## src/rtl/ps2_pkg.sv

```systemverilog
// Shared constants, FSM state type and the set-2 scan-code to ASCII lookup
// used by the PS/2 ASCII decoder.
package ps2_pkg;

   localparam logic [7:0] SC_BREAK  = 8'hF0;
   localparam logic [7:0] SC_EXT    = 8'hE0;
   localparam logic [7:0] SC_LSHIFT = 8'h12;
   localparam logic [7:0] SC_RSHIFT = 8'h59;
   localparam logic [7:0] SC_CAPS   = 8'h58;

   localparam logic [7:0] ASCII_CR = 8'h0D;
   localparam logic [7:0] ASCII_BS = 8'h08;
   localparam logic [7:0] ASCII_SP = 8'h20;

   typedef enum logic [1:0] {IDLE, BRK, EXT, EXT_BRK} state_t;

   // Returns {hit, ascii}; letters are folded to uppercase when upper is set.
   function automatic logic [8:0] sc2ascii(input logic [7:0] code, input logic upper);
      logic [7:0] ch;
      logic       hit;
      hit = 1'b1;
      ch  = 8'h00;
      case (code)
         8'h16: ch = 8'h31;
         8'h1E: ch = 8'h32;
         8'h26: ch = 8'h33;
         8'h25: ch = 8'h34;
         8'h2E: ch = 8'h35;
         8'h36: ch = 8'h36;
         8'h3D: ch = 8'h37;
         8'h3E: ch = 8'h38;
         8'h46: ch = 8'h39;
         8'h45: ch = 8'h30;
         8'h1C: ch = 8'h61;
         8'h32: ch = 8'h62;
         8'h21: ch = 8'h63;
         8'h23: ch = 8'h64;
         8'h24: ch = 8'h65;
         8'h2B: ch = 8'h66;
         8'h34: ch = 8'h67;
         8'h33: ch = 8'h68;
         8'h43: ch = 8'h69;
         8'h3B: ch = 8'h6A;
         8'h42: ch = 8'h6B;
         8'h4B: ch = 8'h6C;
         8'h3A: ch = 8'h6D;
         8'h31: ch = 8'h6E;
         8'h44: ch = 8'h6F;
         8'h4D: ch = 8'h70;
         8'h15: ch = 8'h71;
         8'h2D: ch = 8'h72;
         8'h1B: ch = 8'h73;
         8'h2C: ch = 8'h74;
         8'h3C: ch = 8'h75;
         8'h2A: ch = 8'h76;
         8'h1D: ch = 8'h77;
         8'h22: ch = 8'h78;
         8'h35: ch = 8'h79;
         8'h1A: ch = 8'h7A;
         8'h29: ch = ASCII_SP;
         8'h5A: ch = ASCII_CR;
         8'h66: ch = ASCII_BS;
         default: hit = 1'b0;
      endcase
      if (upper && ch >= 8'h61 && ch <= 8'h7A) ch = ch - 8'h20;
      return {hit, ch};
   endfunction

endpackage

```

## src/rtl/ps2_ascii_fifo.sv

```systemverilog
// Show-ahead synchronous FIFO for decoded ASCII bytes, with a sticky
// overflow flag for pushes dropped while full.
module ps2_ascii_fifo #(
   parameter int DEPTH = 8,
   parameter int AW    = 3
) (
   input  logic       clk,
   input  logic       reset,
   input  logic       wr_en,
   input  logic [7:0] wr_data,
   input  logic       rd_en,
   output logic [7:0] dout,
   output logic       empty,
   output logic       full,
   output logic       overflow
);

   localparam int CW = AW + 1;
   localparam logic [AW:0] FULL_COUNT = CW'(DEPTH);

   logic [7:0]    mem [DEPTH];
   logic [AW-1:0] wr_ptr, rd_ptr;
   logic [AW:0]   count;
   logic          do_wr, do_rd;

   // Handshake: wr_en is a one-cycle push, accepted unless full with no pop in
   // the same cycle; rd_en pops the head and is ignored while empty.
   assign empty = (count == '0);
   assign full  = (count == FULL_COUNT);
   assign do_rd = rd_en && !empty;
   assign do_wr = wr_en && (!full || do_rd);
   assign dout  = empty ? 8'h00 : mem[rd_ptr];

   always_ff @(posedge clk) begin
      if (reset) begin
         wr_ptr   <= '0;
         rd_ptr   <= '0;
         count    <= '0;
         overflow <= 1'b0;
      end else begin
         if (do_wr) wr_ptr <= wr_ptr + AW'(1);
         if (do_rd) rd_ptr <= rd_ptr + AW'(1);
         if (do_wr && !do_rd)      count <= count + CW'(1);
         else if (do_rd && !do_wr) count <= count - CW'(1);
         if (wr_en && !do_wr) overflow <= 1'b1;
      end
   end

   always_ff @(posedge clk) begin
      if (do_wr) mem[wr_ptr] <= wr_data;
   end

endmodule

```

## src/rtl/ps2_ascii_decoder.sv

```systemverilog
// PS/2 set-2 byte stream to ASCII: tracks F0/E0 prefixes, Shift and Caps Lock,
// queues make events of mapped keys. Optional macro: PS2_TYPEMATIC_FILTER_EN.
module ps2_ascii_decoder
   import ps2_pkg::*;
#(
   parameter int FIFO_DEPTH = 8
) (
   input  logic       clk,
   input  logic       reset,
   input  logic [7:0] scan_code,
   input  logic       scan_valid,
   input  logic       rd_en,
   output logic [7:0] dout,
   output logic       empty,
   output logic       full,
   output logic       overflow,
   output logic       shift_o,
   output logic       caps_o
);

   localparam int FIFO_AW = $clog2(FIFO_DEPTH);

   state_t     state, state_nxt;
   logic       lshift, lshift_nxt;
   logic       rshift, rshift_nxt;
   logic       caps, caps_nxt;
   logic       wr_q, wr_nxt;
   logic [7:0] data_q, data_nxt;
   logic [8:0] lookup;
   logic       repeat_make;

`ifdef PS2_TYPEMATIC_FILTER_EN
   logic [7:0] last_make, last_nxt;
   assign repeat_make = (scan_code == last_make);
`else
   assign repeat_make = 1'b0;
`endif

   assign lookup  = sc2ascii(scan_code, (lshift | rshift) ^ caps);
   assign shift_o = lshift | rshift;
   assign caps_o  = caps;

   always_comb begin
      state_nxt  = state;
      lshift_nxt = lshift;
      rshift_nxt = rshift;
      caps_nxt   = caps;
      wr_nxt     = 1'b0;
      data_nxt   = data_q;
`ifdef PS2_TYPEMATIC_FILTER_EN
      last_nxt   = last_make;
`endif
      if (scan_valid) begin
         case (state)
            IDLE: begin
               if (scan_code == SC_BREAK) state_nxt = BRK;
               else if (scan_code == SC_EXT) state_nxt = EXT;
               else begin
`ifdef PS2_TYPEMATIC_FILTER_EN
                  last_nxt = scan_code;
`endif
                  if (!repeat_make) begin
                     if (scan_code == SC_LSHIFT)      lshift_nxt = 1'b1;
                     else if (scan_code == SC_RSHIFT) rshift_nxt = 1'b1;
                     else if (scan_code == SC_CAPS)   caps_nxt   = ~caps;
                     else if (lookup[8]) begin
                        wr_nxt   = 1'b1;
                        data_nxt = lookup[7:0];
                     end
                  end
               end
            end
            BRK: begin
               state_nxt = IDLE;
               if (scan_code == SC_LSHIFT) lshift_nxt = 1'b0;
               if (scan_code == SC_RSHIFT) rshift_nxt = 1'b0;
`ifdef PS2_TYPEMATIC_FILTER_EN
               if (scan_code == last_make) last_nxt = 8'h00;
`endif
            end
            // Extended keys are unmapped: their make and break bytes are swallowed.
            EXT:     state_nxt = (scan_code == SC_BREAK) ? EXT_BRK : IDLE;
            EXT_BRK: state_nxt = IDLE;
            default: state_nxt = IDLE;
         endcase
      end
   end

   always_ff @(posedge clk) begin
      if (reset) begin
         state  <= IDLE;
         lshift <= 1'b0;
         rshift <= 1'b0;
         caps   <= 1'b0;
         wr_q   <= 1'b0;
         data_q <= 8'h00;
`ifdef PS2_TYPEMATIC_FILTER_EN
         last_make <= 8'h00;
`endif
      end else begin
         state  <= state_nxt;
         lshift <= lshift_nxt;
         rshift <= rshift_nxt;
         caps   <= caps_nxt;
         wr_q   <= wr_nxt;
         data_q <= data_nxt;
`ifdef PS2_TYPEMATIC_FILTER_EN
         last_make <= last_nxt;
`endif
      end
   end

   ps2_ascii_fifo #(
      .DEPTH (FIFO_DEPTH),
      .AW    (FIFO_AW)
   ) u_fifo (
      .clk      (clk),
      .reset    (reset),
      .wr_en    (wr_q),
      .wr_data  (data_q),
      .rd_en    (rd_en),
      .dout     (dout),
      .empty    (empty),
      .full     (full),
      .overflow (overflow)
   );

endmodule

```

## config.mk

```make
export PLATFORM = ihp-sg13g2
export DESIGN_NAME = ps2_ascii_decoder
export DESIGN_NICKNAME = d
export VERILOG_FILES = /design/src/rtl/ps2_pkg.sv /design/src/rtl/ps2_ascii_fifo.sv /design/src/rtl/ps2_ascii_decoder.sv
export SDC_FILE = /design/constraint.sdc
export NUM_CORES = 1
export LEC_CHECK = 0
export BUFFER_PORTS_ARGS = -buffer_cell sg13g2_buf_2
export CAP_MARGIN = 20
export CORE_ASPECT_RATIO = 1.1
export CORE_MARGIN = 22
export CORE_UTILIZATION = 60
export CTS_CLUSTER_SIZE = 7
export DETAILED_ROUTE_END_ITERATION = 10
export GPL_TIMING_DRIVEN = 0
export PLACE_DENSITY = 0.81
export REMOVE_ABC_BUFFERS = 1
export SLEW_MARGIN = 20
export SYNTH_ARGS = -nofsm -noshare
export SYNTH_HDL_FRONTEND = slang
export SYNTH_SLANG_ARGS = --single-unit
export TNS_END_PERCENT = 10
```

## constraint.sdc

```tcl
create_clock -name clk -period 1.7 [get_ports clk]
set_input_delay 0.17 -clock clk [delete_from_list [all_inputs] [get_ports clk]]
set_output_delay 0.17 -clock clk [all_outputs]
set_load 0.02 [all_outputs]
```

==> metrics, run 1 <==
Synth area leaders=dfrbpq_1, mux2_1, mux4_1, o21ai_1, buf_8; Worst Clk Skew=between 0.007 and 0.008 ns; Multi-input gate area=approximately 4200 um^2; Tmin final=1.63 ns; hold_ws=0.0584 ns; Seq/Total Area, Yosys=0.451; initial DRC count=295; drc violations=0; mean post-synth cell area=between 15 and 20 um^2; Slew Limit Fails=0; Ports=25; Critical Path Max Stage Delay=between 0.2 and 0.25 ns; clk root buf=buf_4; crit start category=input pin; vias per inst=~6.4; routed wire length=about 16000 um; crit path DAT=1.81 ns; Setup violations, final=0; drt first pass iters=4; CP Class=input pin to flop; Least-Margin Pin Slew=between 0.3 and 0.4 ns; wire per inst=25.6 um; status=finished with violations; layout cell share with drive strength beyond 1=0.104; max-fanout violation count=1; DP HPWL=about 12000 um; Netlist cell types=40; Placer Congestion=roughly 0.52; max-cap viol count=0; # Taps=0; Worst-path clk slew=approximately 0.040 ns; placed cells=between 600 and 700; ANT nets after route=0; Crit path top cell by count=buf_1; n_diodes=0; vias in the first global route=4005; PortBufs=23; FP Rows=33; worst vdd ir=~5 mV; final net count=between 600 and 700; CP max FO=8; period utilization=0.960; violations in the final reports=max-fanout violations; Sequential Area=roughly 4100 um^2; final hold vios=0; Worst-Skew Late Latency=between 0.3 and 0.4 ns; critical path's slowest cell=buf_1; grt ovf=0; CTS tree=done; Post-Syn Area=roughly 9000 um^2; Via Count=approximately 4000; Ys Warns=1; fill count=just under 700; chip width=approximately 160 um; initial antenna violation count=0; GRT Total Usage=0.0822; Core ar.=roughly 15000 um^2; Syn Inst Count=about 500; initial core utilization=0.620; worst slack at placement=-0.364 ns; setup tns final=0 ns; RSZ-0062 raised after global routing=yes; CP required=1.88 ns; CTS sink cnt=between 80 and 90; Die ar.=about 28000 um^2; cell type with the largest total area after synthesis=dfrbpq_1; largest net degree at the start of global routing=17; CP Capture Type=flop; first-pass GRT wire length=25900 um; Worst Setup Slack, final=between 0.06 and 0.07 ns; critical-path cell list=buf_2 -> buf_1 -> buf_1 -> nor2b_2 -> buf_1 -> nand4_1 -> nand2_1 -> nand2_1 -> nand4_1 -> buf_4 -> nand2_2 -> a221oi_1; Post-CTS Hold Fix Bufs=0; Die H=~170 um; Area Overhead vs Synth=10.8%; area share of the largest cell type after synthesis=0.451; Tightest Hold Check Type=input pin to flop; register bit total from synthesis=83; Fmax=just over 600 MHz; fin cells=between 600 and 700; CTS max path bufs=2; LEAKAGE=about 340 nW; pwr dens=approximately 440 nW/um^2; CTS Buf Count=17; overall power=approximately 4.4 mW; H-tree depth=4; Max-slew headroom=0.870
## metal layers
layer	track usage	wire (um)
Metal2	0.221	8670
Metal3	0.121	6800
Metal5	0	0
Metal4	0.000677	809
## layout make-up
class                      instances  share of cell area
clock buffer                      17              0.0392
clock inverter                    13             0.00708
inverter                          14             0.00781
multi-input combinational        356               0.423
sequential                        83               0.407
tie                               84              0.0610
timing repair buffer              68              0.0550
## logic make-up (layout without fill, tap and decap cells)
group / count (synthesis) / in the layout / synth area share
compound gates: 82 / 82 / 0.0891
xor+xnor: 12 / 12 / 0.0193
buf+inv: 60 / 112 / 0.0813
flops: 83 / 83 / 0.451
mux: 58 / 58 / 0.148
other cells: 2 / 84 / 0.00161
simple gates: 204 / 204 / 0.210
## report_power, final
group | internal [mW] | switching, mW | total, mW
Sequential | 2.73 | 0.0292 | 2.76
Combinational | 0.144 | 0.209 | 0.354
Clock | 0.732 | 0.522 | 1.25
## cell usage after synthesis
cell,count
xor2_1,4
nand3b_1,6
nor3_2,1
nand3_1,16
inv_2,1
inv_1,13
tielo,1
nor4_1,11
or3_1,4
buf_16,1
or4_1,2
dfrbpq_1,83
and3_1,2
and2_1,4
buf_2,11
buf_1,14
a22oi_1,15
o21ai_1,36
tiehi,1
nor2_1,40
buf_8,13
nor3_1,13
nand2_1,38
nand2_2,2
nand2b_2,5
a21oi_1,25
or2_1,7
buf_4,7
mux2_1,44
mux4_1,14
a221oi_1,6
and4_2,1
xnor2_1,8
or4_2,1
nand4_1,15
nor2_2,1
nor2b_2,5
nand2b_1,17
nor4_2,1
nor2b_1,12
## registers in the layout (all words and copies together), names as in the netlist, named ones only
register,cells
u_fifo.mem,56
data_q,7
u_fifo.count,4
u_fifo.rd_ptr,3
u_fifo.wr_ptr,3
state,2
caps_o,1
lshift,1
rshift,1
u_fifo.overflow,1
wr_q,1
## final timing paths
path / from / end / slack (ns) / cells past startpoint
max: scan_code[1] / data_q[2]$_SDFFE_PP0P_ / 0.07 / 12
min: scan_valid / state[0]$_SDFFE_PP0P_ / 0.06 / 3
max reg2reg: u_fifo.count[0]$_SDFFE_PP0P_ / u_fifo.mem[1][0]$_DFFE_PP_ / 0.15 / 7
min reg2reg: u_fifo.overflow$_SDFFE_PP0P_ / u_fifo.overflow$_SDFFE_PP0P_ / 0.29 / 2
## critical path: cells and delay by family
kind / cells / cell delay, ns
buf+inv: 5 / 0.69
compound gates: 1 / 0.21
simple gates: 6 / 0.74
## what timing repair did
item,CTS,global route
pin swaps,1,0
setup buffers,1,3
gates resized for setup,1,5
setup endpoints to repair,2,20
## through the flow
| step | area (um^2) | utilization |
|---|---|---|
| detailed placement | 9470 | 0.651 |
| global route | 9990 | 0.687 |
| floorplan | 8960 | - |
| global placement | 9170 | 0.630 |
| finish | 9990 | 0.687 |
| CTS | 9950 | 0.684 |
## cells in the final DEF, fill, tap and decap left out, drive strengths merged, types with 17 or more instances in the layout
cell    instances
buf            85
dfrbpq         83
tiehi          83
mux2           44
nor2           41
nand2          40
o21ai          36
inv            27
a21oi          25
nand2b         22
nor2b          17
Power figures use the tool's default switching activity.
==> inputs of run 2 (changes only) <==
--- a/config.mk
+++ b/config.mk
@@ -7,13 +7,15 @@
 export LEC_CHECK = 0
 export BUFFER_PORTS_ARGS = -buffer_cell sg13g2_buf_2
 export CAP_MARGIN = 20
+export CELL_PAD_IN_SITES_DETAIL_PLACEMENT = 1
+export CELL_PAD_IN_SITES_GLOBAL_PLACEMENT = 1
 export CORE_ASPECT_RATIO = 1.1
 export CORE_MARGIN = 22
-export CORE_UTILIZATION = 60
+export CORE_UTILIZATION = 50
 export CTS_CLUSTER_SIZE = 7
 export DETAILED_ROUTE_END_ITERATION = 10
 export GPL_TIMING_DRIVEN = 0
-export PLACE_DENSITY = 0.81
+export PLACE_DENSITY_LB_ADDON = 0.1
 export REMOVE_ABC_BUFFERS = 1
 export SLEW_MARGIN = 20
 export SYNTH_ARGS = -nofsm -noshare
==> metrics, run 2 (synthesized netlist as in run 1, its figures left out) <==
Reg with most FFs=u_fifo.mem; largest net degree at the start of global routing=17 (unchanged); overall power=5.20 mW (+19%); Fmax=585 MHz (-4.5%); DP HPWL=14000 um (+12%); Comb power frac=0.070 (-0.011); GRT Total Usage=0.0830 (+0.000821); critical-path cell list=nor3_1 -> nand2_1 -> o21ai_1 -> nor2_1 -> nand2_1 -> nor2_1 -> mux2_1; status=finished with violations; DP Area=9460 um^2 (about the same); Core ar.=17900 um^2 (+23%); R2R depth=7 (unchanged); critical path's slowest cell=nor2_1; violations in the final reports=max-fanout violations, negative setup slack; Least-Margin Pin Slew=0.574 ns (+0.248 ns); first-pass GRT wire length=29500 um (+14%); CP Capture Type=flop; vias per inst=6.43 (+1.1%); crit path DAT=1.88 ns (+0.07 ns); max-fanout violation count=1 (unchanged); family with the most delay on the worst path=simple AND/OR/NAND/NOR gates; Ports=25 (unchanged); H-tree depth=4 (unchanged); CTS max path bufs=2 (unchanged); max-cap viol count=0 (unchanged); Worst-path clk slew=0.03 ns (about the same); switching power=0.893 mW (+17%); drc violations=0 (unchanged); hold_ws=0.119 ns (+0.0609 ns); period utilization=1.01 (+0.0455); Die ar.=31800 um^2 (+15%); Max-slew headroom=0.771 (-0.0988); FP Rows=37 (+12%); chip width=172 um (+6.9%); crit start category=flop; clock network power share=0.400 (+0.112); ANT nets after route=0 (unchanged); worst vdd ir=7.55 mV (+51%); # Taps=0 (unchanged); Critical Path Max Stage Delay=0.47 ns (+0.25 ns); Via Count=4098 (+1.4%); drt first pass iters=5 (+1); worst setup path startpoint=u_fifo.count[2]$_SDFFE_PP0P_; Critical path buffers and inverters=0 (-5); CTS Buf Count=17 (unchanged); final instance area=10400 um^2 (+4.1%); final hold vios=0 (unchanged); grt ovf=0 (unchanged); final net count=638 (+0.31%); wire per inst=29.0 um (+13%); initial DRC count=236 (-20%); Die H=185 um (+7.1%); Area Overhead vs Synth=15.2%; layout cell share with drive strength beyond 1=0.119 (+0.0154); initial antenna violation count=0 (unchanged); pwr dens=500 nW/um^2 (+15%); Internal=4.31 mW (+20%); Metal3 routed WL=7580 um (+11%); max reg flops=56 (unchanged); RSZ-0062 raised after global routing=yes; Seq pwr share=0.531 (-0.100); launch point of the worst reg-to-reg path=u_fifo.count[2]$_SDFFE_PP0P_; Placer Congestion=0.488 (-5.7%); CP Class=flop to flop; critical path depth in cells=7 (-5); LEAKAGE=458 nW (+36%); clk root buf=buf_8; Tmin final=1.71 ns (+0.0774 ns); CTS tree=done; Worst Hold Launch=scan_valid; CP required=1.87 ns (about the same); Worst Setup Slack, final=-0.00955 ns (-0.0774 ns); Worst-Skew Late Latency=0.30 ns (-0.04 ns); Setup violations, final=5 (+5); Slew Limit Fails=0 (unchanged); most frequent cells in the layout=dfrbpq_1, tiehi, mux2_1, nor2_1, nand2_1; CP max FO=8 (unchanged); routed wire length=18500 um (+14%); Worst Clk Skew=0.00761 ns (+0.000386 ns); Largest regs=u_fifo.mem x56, data_q x7, u_fifo.count x4; CTS sink cnt=83 (unchanged); initial core utilization=0.505 (-0.115); Tightest Hold Check Type=input pin to flop; PortBufs=23 (unchanged); switching share of power=0.172 (-0.00261); wl on Metal2=10100 um (+17%); vias in the first global route=4345 (+8.5%); n_diodes=0 (unchanged); Hold Path Stages=3 (unchanged); wire length on Metal4=787 um (-2.7%)
run 2: per-stage QoR:
stage / cells / utilization / worst slack, ns / setup TNS, ns
after floorplan: 537 / - / 0.340 / 0
after global placement: 560 / 0.513 / -0.185 / -0.867
after detailed placement: 600 / 0.530 / -0.459 / -2.74
after CTS: 632 / 0.577 / -0.0204 / -0.0860
after global routing: 637 / 0.582 / -0.142 / -1.70
final: 637 / 0.582 / -0.00955 / -0.0229
run 2: layout make-up:
class	instances	area, um^2
clock buffers	17	749
flip-flops and latches	83	4070
fillers	1173	7460
tie cells	84	610
multi-input cells	356	4250
inverters	14	78.0
clock inverters	13	70.8
repair buffers	70	573
run 2: what timing repair did:
item                                    in CTS  in global routing
gates resized for setup                      1                 16
endpoints found under the hold margin        0                  0
endpoints found under the setup margin      15                 37
setup buffers                                2                  5
pin swaps                                    1                  3
hold buffers                                 0                  0
run 2: final timing paths:
check | endpoint | slack (ns)
worst max register to register | u_fifo.mem[7][2]$_DFFE_PP_ | -0.01
worst max-delay path | u_fifo.mem[7][2]$_DFFE_PP_ | -0.01
worst min-delay path | state[0]$_SDFFE_PP0P_ | 0.12
worst min register to register | u_fifo.mem[6][1]$_DFFE_PP_ | 0.28
run 2: routing by layer:
| layer | up-vias | global-route usage | share of wire |
|---|---|---|---|
| Metal4 | 0 | 0.00376 | 0.043 |
| Metal1 | 2032 | - | - |
| Metal5 | - | 0 | 0 |
| Metal2 | 1954 | 0.223 | 0.55 |
| Metal3 | 112 | 0.118 | 0.41 |
run 2: worst register-to-register path: stages (launching register included):
cell and delay (ns):
dfrbpq_1 0.26, nor3_1 0.08, nand2_1 0.08, o21ai_1 0.12, nor2_1 0.17, nand2_1 0.14
nor2_1 0.47, mux2_1 0.27
run 2: power groups by stage:
| stage | sequential (mW) | clock [mW] | combinational (mW) |
|---|---|---|---|
| after floorplan | 2.78 | 0 | 0.215 |
| after global placement | 2.80 | 0 | 0.302 |
| after detailed placement | 2.78 | 0 | 0.345 |
| after CTS | 2.76 | 2.11 | 0.350 |
| after global routing | 2.76 | 2.19 | 0.401 |
| final | 2.76 | 2.08 | 0.362 |
==> inputs of run 3 (changes only) <==
--- a/config.mk
+++ b/config.mk
@@ -11,7 +11,7 @@
 export CELL_PAD_IN_SITES_GLOBAL_PLACEMENT = 1
 export CORE_ASPECT_RATIO = 1.1
 export CORE_MARGIN = 22
-export CORE_UTILIZATION = 50
+export CORE_UTILIZATION = 51
 export CTS_CLUSTER_SIZE = 7
 export DETAILED_ROUTE_END_ITERATION = 10
 export GPL_TIMING_DRIVEN = 0
@@ -20,5 +20,6 @@
 export SLEW_MARGIN = 20
 export SYNTH_ARGS = -nofsm -noshare
 export SYNTH_HDL_FRONTEND = slang
+export SYNTH_HIERARCHICAL = 1
 export SYNTH_SLANG_ARGS = --single-unit
 export TNS_END_PERCENT = 10
==> metrics, run 3 <==
status=finished with violations; violations in the final reports=max-fanout violations; Post-CTS Hold Fix Bufs=0 (unchanged); family with the most delay on the worst path=simple AND/OR/NAND/NOR gates; final net count=654 (+2.5%); Metal3 routed WL=7750 um (+2.2%); Die ar.=32500 um^2 (+2.1%); final instance area=11200 um^2 (+7.5%); fill count=1136 (-3.2%); LEAKAGE=434 nW (-5.2%); mean post-synth cell area=19.6 um^2 (+8.8%); Placer Congestion=0.485 (-0.66%); Least-Margin Pin Slew=0.845 ns (+0.271 ns); cell type with the largest total area after synthesis=dfrbpq_1; Post-Syn Area=9460 um^2 (+4.9%); CP Capture Type=flop; worst slack at placement=-0.493 ns (-0.0338 ns); pwr dens=486 nW/um^2 (-2.8%); wl on Metal2=10800 um (+6.2%); Hold Path Stages=3 (unchanged); mux contribution to synthesized area=0.197 (+0.0491); crit start category=flop; Critical Path Max Stage Delay=0.72 ns (+0.25 ns); Synth area leaders=dfrbpq_1, mux2_1, mux4_1, nand4_1, a21oi_1; Fmax=605 MHz (+3.4%); reg2reg end=u_fifo/mem[5][7]$_DFFE_PP_; Seq/Total Area, Yosys=0.471 (+0.0204); worst vdd ir=8.16 mV (+8.1%); most frequent cells in the layout=tiehi, dfrbpq_1, mux2_1, buf_1, buf_2; layout cell share with drive strength beyond 1=0.113 (-0.00613); Worst-path clk slew=0.03 ns (about the same); synth cell count leaders=dfrbpq_1, mux2_1, inv_1, nor2_1, a21oi_1; routed wire length=18900 um (+2.5%); DP Area=10300 um^2 (+8.9%); vias per inst=6.35 (-1.2%); PortBufs=24 (+4.3%); Hold Path End=state[0]$_SDFFE_PP0P_; drc violations=0 (unchanged); Max-slew headroom=0.663 (-0.108); DP HPWL=13800 um (-1.5%); RSZ-0062 raised after global routing=yes; Sequential Area=4460 um^2 (+9.7%); drt first pass iters=5 (unchanged); Tightest Hold Check Type=input pin to flop; initial DRC count=287 (+22%); CTS sink cnt=91 (+9.6%); ANT nets after route=0 (unchanged); simple-gate area share of the yosys netlist=0.176 (-0.0338); CP required=1.87 ns (about the same); Setup violations, final=0 (-5); max reg flops=64 (+14%); Multi-input gate area=4400 um^2 (+3.6%); main combinational cell family by area after synthesis=multiplexers; final hold vios=0 (unchanged); commonest non-fill, non-tap cell in the layout=tiehi; clk root buf=buf_8; Area Overhead vs Synth=18.1%; Critical path buffers and inverters=1 (+1); placed cells=620 (+3.3%); CTS tree=done; Worst Hold Launch=scan_valid; Slew Limit Fails=0 (unchanged); chip width=174 um (+1.0%); GRT Total Usage=0.0820 (-0.00102); Reg with most FFs=u_fifo/mem; Synth Flop Type=dfrbpq_1; fin cells=645 (+1.3%); post-synthesis xor/xnor area fraction=0.0153 (-0.00397); area share of the largest cell type after synthesis=0.471 (+0.0204); Netlist cell types=41 (+2.5%); Worst Setup Slack, final=0.0465 ns (+0.0560 ns); Ports=25 (unchanged); crit path DAT=1.83 ns (-0.05 ns); initial core utilization=0.522 (+0.0168); Die H=187 um (+1.1%); register-to-register setup slack=0.05 ns (+0.06 ns); first-pass GRT wire length=30000 um (+1.8%); setup tns final=0 ns (+0.0229 ns); top-count cell post-synth=dfrbpq_1; vias in the first global route=4383 (+0.87%); Worst-Skew Late Latency=0.29 ns (about the same); Ys Warns=4 (+3); wire length on Metal4=441 um (-44%); Via Count=4098 (unchanged); CP max FO=8 (unchanged); CTS Buf Count=17 (unchanged); n_diodes=0 (unchanged); FP Rows=37 (unchanged); critical path's slowest cell=nand4_1; CTS max path bufs=2 (unchanged); CP Class=flop to flop; grt ovf=0 (unchanged); max-cap viol count=0 (unchanged); initial antenna violation count=0 (unchanged); wire per inst=29.4 um (+1.2%); max-fanout violation count=1 (unchanged); area fraction in compound gates after synthesis=0.0759 (-0.0132); R2R depth=5 (-2); # Taps=0 (unchanged); period utilization=0.973 (-0.0330); Largest regs=u_fifo/mem x64, data_q x7, u_fifo/count x4; Worst Clk Skew=0.00610 ns (-0.00151 ns); H-tree depth=4 (unchanged); Tmin final=1.65 ns (-0.0560 ns); register bit total from synthesis=91 (+9.6%); largest net degree at the start of global routing=17 (unchanged); Core ar.=18100 um^2 (+1.5%); Syn Inst Count=483 (-3.6%); launch point of the worst reg-to-reg path=u_fifo/count[2]$_SDFFE_PP0P_; critical-path cell list=buf_8 -> nand2b_2 -> or4_1 -> nand4_1 -> mux2_1
run 3: cell families (layout without fill, tap and decap cells):
| kind of cell | after synthesis | after routing |
|---|---|---|
| xor gates and xnor gates | 10 | 10 |
| and+or+nand+nor | 166 | 166 |
| buffers and inverters | 60 | 126 |
| DFF | 91 | 91 |
| muxes | 85 | 85 |
| AOI/OAI and AO/OA | 68 | 68 |
| other | 3 | 99 |
run 3: metal layers:
layer / up-vias / track usage / share of wire
Metal1: 2075 / - / -
Metal2: 1935 / 0.225 / 0.57
Metal3: 88 / 0.118 / 0.41
Metal4: 0 / 0 / 0.023
Metal5: - / 0 / 0
run 3: layout make-up:
| cell class | count | area share |
|---|---|---|
| Sequential cell | 91 | 0.399 |
| Multi-Input combinational cell | 329 | 0.394 |
| Clock buffer | 17 | 0.0671 |
| Tie cell | 99 | 0.0643 |
| Timing Repair Buffer | 79 | 0.0607 |
| Inverter | 25 | 0.0122 |
| Clock inverter | 5 | 0.00244 |
run 3: worst max-delay path by stage:
stage,from,endpoint,slack [ns],depth (start not counted)
after floorplan,u_fifo/count[2]$_SDFFE_PP0P_,u_fifo/mem[3][0]$_DFFE_PP_,0.41,4
after global placement,scan_code[4],data_q[2]$_SDFFE_PP0P_,-0.16,8
after detailed placement,scan_code[5],data_q[0]$_SDFFE_PP0P_,-0.49,11
after CTS,wr_q$_SDFF_PP0_,u_fifo/mem[1][5]$_DFFE_PP_,0.005,5
after global routing,u_fifo/count[2]$_SDFFE_PP0P_,u_fifo/mem[7][5]$_DFFE_PP_,-0.08,5
final,u_fifo/count[2]$_SDFFE_PP0P_,u_fifo/mem[5][7]$_DFFE_PP_,0.05,5
run 3: where the power goes:
part / internal [mW] / switching (mW)
sequential: 2.98 / 0.0222
combinational: 0.154 / 0.219
clock: 1.42 / 0.645
run 3: per-stage QoR:
| stage | power, mW | hold slack, ns | utilization |
|---|---|---|---|
| after floorplan | 3.24 | 0.223 | - |
| after global placement | 3.34 | 0.274 | 0.548 |
| after detailed placement | 3.38 | 0.281 | 0.568 |
| after CTS | 5.46 | 0.0894 | 0.613 |
| after global routing | 5.60 | 0.0956 | 0.616 |
| final | 5.43 | 0.101 | 0.616 |
run 3: repair_timing:
item | 4_1_cts | 5_1_grt
resized for setup | 7 | 12
pin swaps | 2 | 3
endpoints found under the hold margin | 0 | 0
setup buffers | 1 | 3
endpoints found under the setup margin | 39 | 37
run 3: tightest hold or removal path, cell delays in order:
cell,delay (ns)
buf_2,0.07
nand4_1,0.05
a21oi_1,0.06
